**config.mk**
```make
export PLATFORM = asap7
export DESIGN_NAME = ram_write_mc_flat
export DESIGN_NICKNAME = d
export VERILOG_FILES = /design/src/rtl/ram_write_mc_if.sv /design/src/rtl/ram_write_mc.sv /design/src/flat_wrapper.sv
export SDC_FILE = /design/constraint.sdc
export NUM_CORES = 1
export LEC_CHECK = 0
export BUFFER_PORTS_ARGS = -buffer_cell BUFx2_ASAP7_75t_R
export CORE_ASPECT_RATIO = 1.4
export CORE_MARGIN = 2
export CORE_UTILIZATION = 42
export CORNER = BC
export DETAILED_ROUTE_END_ITERATION = 8
export PLACE_DENSITY_LB_ADDON = 0.08
export SKIP_CTS_REPAIR_TIMING = 1
export SYNTH_ARGS = -nofsm -noshare
export SYNTH_HDL_FRONTEND = slang
export SYNTH_SLANG_ARGS = --single-unit
```
**constraint.sdc**
```tcl
# times in ps, capacitances in fF
create_clock -name csi_clk -period 270 [get_ports csi_clk]
set_input_delay 13.5 -clock csi_clk [delete_from_list [all_inputs] [get_ports csi_clk]]
set_output_delay 13.5 -clock csi_clk [all_outputs]
set_load 2 [all_outputs]
```
**src/rtl/ram_write_mc_if.sv**
```systemverilog
// Avalon-MM slave port plus external RAM write port of the waveform-RAM writer.
interface ram_write_mc_if #(
    parameter int ADDR_W = 12,
    parameter int DATA_W = 12,
    parameter int CH_N   = 2
);
    logic              avs_chipselect;
    logic [2:0]        avs_address;
    logic              avs_write;
    logic [31:0]       avs_writedata;
    logic              avs_read;
    logic [31:0]       avs_readdata;
    logic              avs_waitrequest;
    logic [ADDR_W-1:0] coe_ram_addr;
    logic [DATA_W-1:0] coe_ram_data;
    logic [CH_N-1:0]   coe_ram_we;

    modport slave (
        input  avs_chipselect, avs_address, avs_write, avs_writedata, avs_read,
        output avs_readdata, avs_waitrequest,
        output coe_ram_addr, coe_ram_data, coe_ram_we
    );

    modport master (
        output avs_chipselect, avs_address, avs_write, avs_writedata, avs_read,
        input  avs_readdata, avs_waitrequest,
        input  coe_ram_addr, coe_ram_data, coe_ram_we
    );
endinterface

```
**src/rtl/ram_write_mc.sv**
```systemverilog
// Multi-channel waveform-RAM writer: CPU data writes with auto-incrementing pointer,
// per-channel or broadcast enables, and a hardware fill engine.
//
// state  | meaning
// S_IDLE | CPU DATA writes accepted; FILL write starts the engine
// S_FILL | one RAM write per cycle at PTR until the remaining count hits 0
module ram_write_mc #(
    parameter int ADDR_W = 12,
    parameter int DATA_W = 12,
    parameter int CH_N   = 2
) (
    input  logic          csi_clk,
    input  logic          csi_reset,
    ram_write_mc_if.slave bus
);
    typedef enum logic {S_IDLE, S_FILL} state_t;

    localparam logic [2:0] A_DATA   = 3'd0;
    localparam logic [2:0] A_PTR    = 3'd1;
    localparam logic [2:0] A_CTRL   = 3'd2;
    localparam logic [2:0] A_COUNT  = 3'd3;
    localparam logic [2:0] A_FILL   = 3'd4;
    localparam logic [2:0] A_STATUS = 3'd5;

    localparam logic [3:0]        CH_N_L  = 4'(CH_N);
    localparam logic [CH_N-1:0]   WE_ONE  = CH_N'(1);
    localparam logic [ADDR_W-1:0] PTR_ONE = ADDR_W'(1);
    localparam logic [ADDR_W:0]   CNT_ONE = (ADDR_W+1)'(1);

    state_t            state;
    logic [ADDR_W-1:0] ptr;
    logic [ADDR_W:0]   count;
    logic [ADDR_W:0]   remain;
    logic [2:0]        ch;
    logic              autoinc;
    logic              bcast;
    logic              done;
    logic [DATA_W-1:0] fill_val;

    logic              busy;
    logic              wr_req;
    logic              wr_acc;
    logic              rd_acc;
    logic              ctrl_wr;
    logic              abort;
    logic [CH_N-1:0]   we_mask;
    logic [31:0]       rd_mux;
    logic              unused_wd;

    assign busy    = (state == S_FILL);
    assign wr_req  = bus.avs_chipselect & bus.avs_write;
    assign bus.avs_waitrequest = busy & wr_req & (bus.avs_address != A_CTRL);
    assign wr_acc  = wr_req & ~bus.avs_waitrequest;
    assign rd_acc  = bus.avs_chipselect & bus.avs_read;
    assign ctrl_wr = wr_acc & (bus.avs_address == A_CTRL);
    assign abort   = ctrl_wr & bus.avs_writedata[31];
    assign we_mask = bcast ? {CH_N{1'b1}} : (WE_ONE << ch);
    assign unused_wd = ^bus.avs_writedata;

    always_comb begin
        rd_mux = '0;
        case (bus.avs_address)
            A_PTR:   rd_mux[ADDR_W-1:0] = ptr;
            A_CTRL: begin
                rd_mux[2:0] = ch;
                rd_mux[8]   = autoinc;
                rd_mux[9]   = bcast;
            end
            A_COUNT: rd_mux[ADDR_W:0] = count;
            A_STATUS: begin
                rd_mux[0]             = busy;
                rd_mux[1]             = done;
                rd_mux[ADDR_W+15:16]  = ptr;
            end
            default: ;
        endcase
    end

    always_ff @(posedge csi_clk or posedge csi_reset) begin
        if (csi_reset) begin
            state            <= S_IDLE;
            ptr              <= '0;
            count            <= '0;
            remain           <= '0;
            ch               <= '0;
            autoinc          <= 1'b1;
            bcast            <= 1'b0;
            done             <= 1'b0;
            fill_val         <= '0;
            bus.avs_readdata <= '0;
            bus.coe_ram_addr <= '0;
            bus.coe_ram_data <= '0;
            bus.coe_ram_we   <= '0;
        end else begin
            bus.coe_ram_we <= '0;

            if (rd_acc) begin
                bus.avs_readdata <= rd_mux;
                if (bus.avs_address == A_STATUS) begin
                    done <= 1'b0;
                end
            end

            if (ctrl_wr) begin
                if ({1'b0, bus.avs_writedata[2:0]} < CH_N_L) begin
                    ch <= bus.avs_writedata[2:0];
                end
                autoinc <= bus.avs_writedata[8];
                bcast   <= bus.avs_writedata[9];
            end

            case (state)
                S_IDLE: begin
                    if (wr_acc) begin
                        case (bus.avs_address)
                            A_DATA: begin
                                bus.coe_ram_we   <= we_mask;
                                bus.coe_ram_addr <= ptr;
                                bus.coe_ram_data <= bus.avs_writedata[DATA_W-1:0];
                                if (autoinc) begin
                                    ptr <= ptr + PTR_ONE;
                                end
                            end
                            A_PTR:   ptr   <= bus.avs_writedata[ADDR_W-1:0];
                            A_COUNT: count <= bus.avs_writedata[ADDR_W:0];
                            A_FILL: begin
                                fill_val <= bus.avs_writedata[DATA_W-1:0];
                                if (count != '0) begin
                                    // first fill word goes out on the accepting edge
                                    state            <= S_FILL;
                                    bus.coe_ram_we   <= we_mask;
                                    bus.coe_ram_addr <= ptr;
                                    bus.coe_ram_data <= bus.avs_writedata[DATA_W-1:0];
                                    ptr              <= ptr + PTR_ONE;
                                    remain           <= count - CNT_ONE;
                                    done             <= 1'b0;
                                end else begin
                                    done <= 1'b1;
                                end
                            end
                            default: ;
                        endcase
                    end
                end
                S_FILL: begin
                    if (abort) begin
                        state <= S_IDLE;
                    end else if (remain != '0) begin
                        bus.coe_ram_we   <= we_mask;
                        bus.coe_ram_addr <= ptr;
                        bus.coe_ram_data <= fill_val;
                        ptr              <= ptr + PTR_ONE;
                        remain           <= remain - CNT_ONE;
                    end else begin
                        // completion overrides a same-cycle STATUS read clear
                        state <= S_IDLE;
                        done  <= 1'b1;
                    end
                end
                default: state <= S_IDLE;
            endcase
        end
    end
endmodule

```
**src/flat_wrapper.sv**
```systemverilog
// flat-port wrapper written by rule: the top's interface ports become plain ports
module ram_write_mc_flat 
#(
    parameter int ADDR_W = 12,
    parameter int DATA_W = 12,
    parameter int CH_N   = 2
)
  (csi_clk, csi_reset, bus_avs_chipselect, bus_avs_address, bus_avs_write, bus_avs_writedata, bus_avs_read, bus_avs_readdata, bus_avs_waitrequest, bus_coe_ram_addr, bus_coe_ram_data, bus_coe_ram_we);
  ram_write_mc_if #(.ADDR_W(ADDR_W), .DATA_W(DATA_W), .CH_N(CH_N)) bus_i ();
  input  logic csi_clk;
  input  logic csi_reset;
  input wire logic [$bits(bus_i.avs_chipselect)-1:0] bus_avs_chipselect;
  input wire logic [$bits(bus_i.avs_address)-1:0] bus_avs_address;
  input wire logic [$bits(bus_i.avs_write)-1:0] bus_avs_write;
  input wire logic [$bits(bus_i.avs_writedata)-1:0] bus_avs_writedata;
  input wire logic [$bits(bus_i.avs_read)-1:0] bus_avs_read;
  output wire logic [$bits(bus_i.avs_readdata)-1:0] bus_avs_readdata;
  output wire logic [$bits(bus_i.avs_waitrequest)-1:0] bus_avs_waitrequest;
  output wire logic [$bits(bus_i.coe_ram_addr)-1:0] bus_coe_ram_addr;
  output wire logic [$bits(bus_i.coe_ram_data)-1:0] bus_coe_ram_data;
  output wire logic [$bits(bus_i.coe_ram_we)-1:0] bus_coe_ram_we;
  assign bus_i.avs_chipselect = bus_avs_chipselect;
  assign bus_i.avs_address = bus_avs_address;
  assign bus_i.avs_write = bus_avs_write;
  assign bus_i.avs_writedata = bus_avs_writedata;
  assign bus_i.avs_read = bus_avs_read;
  assign bus_avs_readdata = bus_i.avs_readdata;
  assign bus_avs_waitrequest = bus_i.avs_waitrequest;
  assign bus_coe_ram_addr = bus_i.coe_ram_addr;
  assign bus_coe_ram_data = bus_i.coe_ram_data;
  assign bus_coe_ram_we = bus_i.coe_ram_we;
  ram_write_mc #(.ADDR_W(ADDR_W), .DATA_W(DATA_W), .CH_N(CH_N)) u_core (.csi_clk(csi_clk), .csi_reset(csi_reset), .bus(bus_i));
endmodule
```
==> impl_metrics.json, run 1 <==
{
  "status": "complete, but fails checks",
  "failed_checks": "hold timing",
  "setup_violations": 0,
  "seqPwrFrac_pct": 42.1,
  "clk_latency_ps": 51,
  "ios": 99,
  "cts_num_sinks": 108,
  "finalClockSkew_ps": 4.09,
  "syn_avg_cell_area_um2": 0.144,
  "hold_viol": 9,
  "htreeDepth": 3,
  "drive_above_1_share_pct": 35.7,
  "reg2reg_slack_ps": 25,
  "timing.rr.end": "u_core.remain[1]",
  "powerDensity_nw_per_um2": 24000,
  "async_flop_share_pct": 100,
  "whs_ps": -3.67,
  "n_antenna_cell": 0,
  "min_path_type": "primary input to async pin",
  "power_mw": 2.43,
  "place_congestion": 0.619,
  "yosysWarnings": 1,
  "area_growth_pct": 18.9,
  "fin_crit_sh_pct": 90.9,
  "drt_pass1_iterations": 4,
  "vias": 6198,
  "max_freq_mhz": 4070,
  "synth-main-ff-cell": "DFFASRHQNx1",
  "drtAntennaViolNets": 0,
  "clk_path_buf_depth": 2,
  "slew_violations": 0,
  "hpwl_um": 1500,
  "crit_family": "simple AND/OR/NAND/NOR gates",
  "cap_violations": 0,
  "via_per_inst": 6.72,
  "slew_headroom_pct": 54.9,
  "tritoncts": "done",
  "ys_seq_area_share_pct": 48.0,
  "start_util_pct": 43.4,
  "die_area_um2": 334,
  "cp.required_ps": 310,
  "wl_m3_um": 1110,
  "fp.dieH_um": 20.9,
  "grt_pass1_vias": 5619,
  "endpoint": "u_core.remain[1]",
  "ir_drop_v": 0.00590,
  "drc": 0,
  "cp-start-kind": "register",
  "wl_per_cell_um": 2.25,
  "rsz0062_at_grt": "false",
  "place_ws_ps": 31.0,
  "end_kind": "register",
  "m2_length_um": 730,
  "clockPowerShare_pct": 14.2,
  "cpPeakStageDelay_ps": 48,
  "setup.worst_path.start": "u_core.busy",
  "grt_max_degree": 39,
  "power.net_switching_mw": 0.906,
  "layout.nets": 836,
  "cp_cell_sequence": "INVx1 > OR5x1 > OR2x6 > AND2x4 > INVx5 > AO21x1 > AO21x1",
  "core.rowCount": 61,
  "die_x_um": 16.0,
  "fin_cells": 923,
  "critPathBufInv": 2,
  "numCtsBuffers": 9,
  "port_buffers": 73,
  "routed_wl_um": 2080,
  "crit_type": "register to register",
  "worst-path-max-fanout": 19,
  "cp_slowest_cell": "DFFASRHQNx1",
  "coreArea_um2": 197,
  "worstPathArrival_ps": 286,
  "ys_ff_latch": 108,
  "synth_area_um2": 85.2,
  "netSwitchingFraction_pct": 37.2,
  "r2r-start": "u_core.busy",
  "post-route-min-period_ps": 245,
  "cts-root-buf": "BUFx4",
  "clkTransAtPathRegs_ps": 24,
  "internal-power_mw": 1.53,
  "grt.total_usage_pct": 7.29,
  "fin_tns_setup_ps": 0,
  "drtIter0Drc": 116,
  "combPwrFrac_pct": 43.7,
  "grt_pass1_wl_um": 3100,
  "path_depth": 7,
  "layout_setup_ws_ps": 24.5,
  "overflow": 0,
  "ys_types": 41,
  "worst_pin_slew_ps": 144,
  "place_inst": 873,
  "highest-signal-layer": "M5",
  "r2r_cells": 7,
  "p_leak_nw": 49.8,
  "syn_inst": 590,
  "cpMostUsedCell": "AO21x1",
  "dr_wl_m4_um": 132
}
==> Yosys cell counts, types with 2 or more instances <==
cell type    number  area, um^2
OA21x2           74        7.55
AOI22x1           2       0.292
AND3x1           13        1.14
OR4x1             4       0.408
AND4x1           11        1.12
BUFx6f            3       0.437
OA222x2           3       0.525
INVx1            70        3.06
OR3x1            14        1.22
XOR2x2            2       0.321
AO21x1           45        3.94
AOI211x1          4       0.700
DFFASRHQNx1     108        40.9
OR5x1             3       0.350
XNOR2x2           7        1.12
NOR2x1           10       0.875
OA211x2          10        1.17
AND2x2           34        2.97
AOI21x1          11        1.28
AO32x1            4       0.467
OAI22x1          10        1.46
AO22x1           14        1.84
BUFx3             8       0.700
OAI21x1           6       0.700
BUFx2            29        2.11
OR2x2             8       0.700
NAND2x1          69        6.04
==> worst reg2reg max path, stage by stage, from the launching register on <==
cell and delay [ps]:
DFFASRHQNx1 48, INVx1 36, OR5x1 49, OR2x6 24, AND2x4 25, INVx5 22
AO21x1 19, AO21x1 13
==> sequential cells by signal (all words and copies together) (netlist names) <==
signal	flops
u_core.ptr	12
u_core.bus.avs_readdata	25
u_core.done	1
u_core.fill_val	12
u_core.busy	1
u_core.bcast	1
u_core.bus.coe_ram_data	12
u_core.count	13
u_core.autoinc	1
u_core.bus.coe_ram_we	2
u_core.ch	3
u_core.bus.coe_ram_addr	12
u_core.remain	13
==> worst min path at each step <==
stage | slack, ps | end | cells after the start
after floorplan | 18 | u_core.ptr[3] | 2
after global placement | 30 | u_core.count[12] | 2
after detailed placement | 30 | u_core.count[12] | 2
after CTS | -27 | u_core.count[12] | 2
after global routing | 0.2 | u_core.bus.coe_ram_data[7] | 4
final | -4 | u_core.bus.avs_readdata[9] | 3
==> cell type report <==
type,count,area (um^2)
tie,115,5.03
tap,122,3.56
clock inverter,2,0.175
inverter,72,3.24
sequential,108,40.9
clock buffer,14,1.60
timing repair buffer,124,9.46
fill,1125,95.2
multi-input combinational,366,37.3
==> cell usage in the layout, fill, tap and decap left out, types with 7 or more instances in the layout <==
| cell | n |
|---|---|
| NAND2x1 | 69 |
| OR2x2 | 8 |
| XNOR2x2 | 7 |
| OAI22x1 | 10 |
| NOR2x1 | 10 |
| BUFx4 | 9 |
| BUFx2 | 110 |
| BUFx3 | 14 |
| AND4x1 | 11 |
| AOI21x1 | 11 |
| AO22x1 | 14 |
| TIEHIx1 | 108 |
| OA21x2 | 74 |
| AO21x1 | 45 |
| AND2x2 | 34 |
| AND3x1 | 13 |
| OA211x2 | 10 |
| OR3x1 | 14 |
| TIELOx1 | 7 |
| DFFASRHQNx1 | 108 |
| INVx1 | 69 |
==> per-layer routing <==
| metal | track usage (%) | up-vias |
|---|---|---|
| M4 | 1.30 | 79 |
| M3 | 15.9 | 320 |
| M5 | 3.17 | 0 |
| M2 | 15.0 | 3529 |
| M1 | - | 2270 |
| M7 | 0 | - |
| M6 | 0 | 0 |
==> power by group through the flow <==
stage	logic, mW	registers [mW]	clock network [mW]
2_1_floorplan	0.882	1.00	0
3_5_place_dp	1.05	1.04	0
4_1_cts	1.06	1.02	0.353
3_3_place_gp	1.05	1.04	0
6_report	1.06	1.02	0.346
5_1_grt	1.12	1.04	0.370
==> cell families (layout without fill, tap and decap cells) <==
family / Yosys count / in the layout / synth area share, %
compound gates: 186 / 186 / 23.8
flops: 108 / 108 / 48.0
xor+xnor: 9 / 9 / 1.69
buf+inv: 114 / 212 / 8.04
other cells: 2 / 115 / 0.103
simple gates: 171 / 171 / 18.3
==> per-stage QoR <==
stage          hold WS (ps)  instance area [um^2]  utilization [%]
2_1_floorplan          17.8                  90.2                -
5_1_grt               0.219                   101             51.6
6_report              -3.67                   101             51.6
3_3_place_gp           29.9                  97.1             49.4
3_5_place_dp           30.1                  97.1             49.4
4_1_cts               -26.9                  98.9             50.3
(Power assumes the default switching activity.)
==> run 2: changes to the inputs <==
BUFFER_PORTS_ARGS = default   (was -buffer_cell BUFx2_ASAP7_75t_R)
DONT_BUFFER_PORTS = 1   (was default)
==> impl_metrics.json, run 2 (synthesis gave the netlist of run 1 again) <==
{
  "status": "finished clean",
  "wl_per_cell_um": 2.36,
  "setup_violations": 0,
  "hp-start": "bus_avs_writedata[31]",
  "powerDensity_nw_per_um2": 23900,
  "hold_viol": 0,
  "routed_wl_um": 2090,
  "clk_path_buf_depth": 2,
  "tritoncts": "done",
  "htreeDepth": 3,
  "endpoint": "u_core.ptr[0]",
  "reg2reg_slack_ps": 21,
  "drc": 0,
  "die_x_um": 16.0,
  "layout.nets": 797,
  "fin_cells": 884,
  "largest_reg_flops": 25,
  "finalClockSkew_ps": 4.81,
  "r2r-start": "u_core.busy",
  "r2r_cells": 6,
  "drtAntennaViolNets": 0,
  "top_register": "u_core.bus.avs_readdata",
  "drive_above_1_share_pct": 32.5,
  "slew_violations": 0,
  "ir_drop_v": 0.00664,
  "clkTransAtPathRegs_ps": 22,
  "grt_pass1_vias": 5088,
  "cap_violations": 0,
  "fp.dieH_um": 20.9,
  "via_per_inst": 6.87,
  "n_antenna_cell": 0,
  "die_area_um2": 334,
  "cp.required_ps": 317,
  "fin_crit_sh_pct": 92.3,
  "p_leak_nw": 48.3,
  "min_path_type": "primary input to register",
  "post-route-min-period_ps": 249,
  "overflow": 0,
  "hpwl_um": 1450,
  "place_congestion": 0.603,
  "final_cell_mix": "DFFASRHQNx1 (108), TIEHIx1 (108), OA21x2 (74), BUFx2 (74), NAND2x1 (69)",
  "rsz0062_at_grt": "false",
  "end_kind": "register",
  "worstHoldPathCells": 4,
  "coreArea_um2": 197,
  "port_buffers": 0,
  "drtIter0Drc": 175,
  "reg_top3": "u_core.bus.avs_readdata x25, u_core.count x13, u_core.remain x13",
  "area_growth_pct": 16.1,
  "fill_cells": 1076,
  "worst_pin_slew_ps": 174,
  "max_freq_mhz": 4010,
  "grt.total_usage_pct": 7.08,
  "grt_max_degree": 67,
  "crit_type": "register to register",
  "slew_headroom_pct": 45.7,
  "clk_latency_ps": 52,
  "numCtsBuffers": 9,
  "grt_pass1_wl_um": 2970,
  "vias": 6076,
  "cp-start-kind": "register",
  "worst-path-max-fanout": 14,
  "fin_tns_setup_ps": 0,
  "cts_num_sinks": 108,
  "ios": 99,
  "start_util_pct": 43.4,
  "place_inst": 795,
  "setup.worst_path.start": "u_core.busy",
  "core.rowCount": 61,
  "drt_pass1_iterations": 4,
  "cts-root-buf": "BUFx4",
  "worstPathArrival_ps": 296,
  "timing.rr.end": "u_core.ptr[0]"
}
[run 2: layout make-up]
class                      count  area, um^2  share of cell area [%]
inverter                      72        3.25                    3.29
tie                          115        5.03                    5.09
clock buffer                  12        1.46                    1.47
tap                          122        3.56                    3.60
multi-input combinational    366        37.3                    37.7
timing repair buffer          85        6.78                    6.86
sequential                   108        40.9                    41.4
clock inverter                 4       0.554                   0.560
[run 2: report_power, final]
part	total [mW]	internal (mW)	switching, mW
Sequential	1.03	0.838	0.192
Combinational	0.982	0.481	0.501
Clock	0.352	0.145	0.207
Total	2.36	1.46	0.900
[run 2: stage by stage]
stage	instance area [um^2]	utilization (%)	hold slack (ps)	power (mW)	setup WS (ps)
2_1_floorplan	90.2	-	17.8	1.89	51.4
6_report	98.9	50.3	1.46	2.36	20.9
3_3_place_gp	91.5	46.6	18.6	1.97	17.2
5_1_grt	98.9	50.3	0.329	2.45	14.4
3_5_place_dp	91.5	46.6	18.7	1.98	14.6
4_1_cts	93.6	47.6	-38.7	2.33	12.2
[run 2: worst min path at each step]
| stage | slack [ps] | endpoint |
|---|---|---|
| 2_1_floorplan | 18 | u_core.ptr[3] |
| 3_3_place_gp | 19 | u_core.count[12] |
| 3_5_place_dp | 19 | u_core.count[12] |
| 4_1_cts | -39 | u_core.fill_val[3] |
| 5_1_grt | 0.3 | u_core.done |
| 6_report | 1 | u_core.done |
[run 2: worst max-delay path, stage by stage (launching register included)]
cell and delay [ps]:
DFFASRHQNx1 69, INVx2 26, BUFx3 25, AO21x1 21, AO21x1 43, OR3x1 28
OA211x2 27
[run 2: layer usage]
metal	vias to the layer above	GRT usage, %	routed length, um
M1	2192	-	-
M2	3501	14.7	742
M3	299	14.8	1100
M4	84	1.75	139
M5	0	3.34	113
M6	0	0	0
M7	-	0	0
==> run 3: changes to the inputs <==
REMOVE_ABC_BUFFERS = 1   (was default)
==> impl_metrics.json, run 3 (synthesis gave the netlist of run 1 again) <==
{
  "min_path_type": "primary input to register",
  "die_x_um": 16.0,
  "drtAntennaViolNets": 0,
  "setup_violations": 0,
  "powerDensity_nw_per_um2": 23800,
  "cts-root-buf": "BUFx4",
  "grt_pass1_wl_um": 2970,
  "area_growth_pct": 15.6,
  "drive_above_1_share_pct": 32.6,
  "post-route-min-period_ps": 252,
  "crit_type": "register to register",
  "layout_setup_ws_ps": 18.3,
  "fin_crit_sh_pct": 93.2,
  "via_per_inst": 6.78,
  "slew_violations": 0,
  "status": "finished clean",
  "p_leak_nw": 48.1,
  "clk_path_buf_depth": 2,
  "slew_headroom_pct": 47.2,
  "routed_wl_um": 2040,
  "drtIter0Drc": 127,
  "combPwrFrac_pct": 41.8,
  "port_buffers": 0,
  "vias": 6007,
  "htreeDepth": 3,
  "clockPowerShare_pct": 14.4,
  "fill_cells": 1095,
  "grt_max_degree": 38,
  "tritoncts": "done",
  "clkTransAtPathRegs_ps": 22,
  "clk_latency_ps": 52,
  "n_antenna_cell": 0,
  "placed_area_um2": 91.6,
  "top_register": "u_core.bus.avs_readdata",
  "cts_num_sinks": 108,
  "rsz0062_at_grt": "false",
  "netSwitchingFraction_pct": 37.8,
  "worst-path-max-fanout": 24,
  "power.net_switching_mw": 0.886,
  "worstPathArrival_ps": 290,
  "grt_pass1_vias": 5162,
  "reg_top3": "u_core.bus.avs_readdata x25, u_core.count x13, u_core.remain x13",
  "core.rowCount": 61,
  "die_area_um2": 334,
  "wl_per_cell_um": 2.31,
  "max_freq_mhz": 3970,
  "drt_pass1_iterations": 3,
  "numCtsBuffers": 9,
  "grt.total_usage_pct": 7.03,
  "worst_pin_slew_ps": 169,
  "cp-start-kind": "register",
  "ios": 99,
  "start_util_pct": 43.4,
  "hpwl_um": 1470,
  "cap_violations": 0,
  "final_cell_mix": "DFFASRHQNx1 (108), TIEHIx1 (108), OA21x2 (74), BUFx2 (72)",
  "internal-power_mw": 1.46,
  "coreArea_um2": 197,
  "ir_drop_v": 0.00468,
  "seqPwrFrac_pct": 43.7,
  "finalClockSkew_ps": 4.01,
  "cp.required_ps": 308,
  "end_kind": "register",
  "fin_tns_setup_ps": 0,
  "overflow": 0,
  "hold_viol": 0,
  "place_ws_ps": 24.4,
  "drc": 0,
  "place_congestion": 0.539,
  "layout.nets": 801,
  "reg2reg_slack_ps": 18,
  "fin_area_um2": 98.5,
  "largest_reg_flops": 25,
  "fp.dieH_um": 20.9
}
## run 3: changes by cell type in the layout (fill, tap and decap cells not counted), sizes merged
cell	previous run	this run
CKINVDC	1	0
BUF	97	100
## run 3: area by class of cell
type / instances / area (um^2) / share of cell area [%]
Sequential cell: 108 / 40.9 / 41.6
Multi-Input combinational cell: 366 / 37.3 / 37.9
Timing Repair Buffer: 89 / 6.74 / 6.84
Clock buffer: 11 / 1.39 / 1.41
Inverter: 72 / 3.24 / 3.29
Clock inverter: 3 / 0.248 / 0.252
Tap cell: 122 / 3.56 / 3.61
Tie cell: 115 / 5.03 / 5.11
## run 3: per-stage QoR
step	hold WS, ps	util (%)	power [mW]	std cells
2_1_floorplan	17.8	-	1.83	661
3_3_place_gp	13.4	46.6	1.97	800
3_5_place_dp	14.1	46.6	1.98	800
4_1_cts	-41.8	47.4	2.31	814
5_1_grt	-0.458	50.1	2.43	886
6_report	1.94	50.1	2.34	886
## run 3: path summary, 6_finish.rpt
check	endpoint	from	cells past startpoint
setup / recovery	u_core.count[4]	u_core.busy	7
hold / removal	u_core.count[4]	bus_avs_writedata[4]	4
setup reg to reg	u_core.count[4]	u_core.busy	7
hold reg to reg	u_core.bus.avs_readdata[11]	u_core.bus.avs_readdata[11]	1
max in group asynchronous	u_core.autoinc	csi_reset	5
min in group asynchronous	u_core.ptr[11]	csi_reset	5
## run 3: power groups by stage
stage	clock network, mW	registers (mW)	logic, mW
CTS	0.342	1.02	0.941
floorplan	0	1.03	0.802
global route	0.359	1.04	1.03
finish	0.338	1.02	0.979
detailed placement	0	1.04	0.938
global placement	0	1.04	0.931
## run 3: metal layers
metal  track usage [%]  up-vias  part of all wire [%]  wire, um
M1                   -     2198                     -         -
M2                13.9     3466                    35       721
M3                15.4      274                    54      1100
M4                2.30       69                   6.5       133
M5                2.53        0                   4.3        88
M6                   0        0                     0         0
M7                   0        -                     0         0
## run 3: critical path, stage by stage (launching register included)
cell	delay (ps)
DFFASRHQNx1	63
INVx1	34
BUFx3	28
OR3x1	28
BUFx3	32
NAND2x1	15
OA21x2	17
BUFx2	12
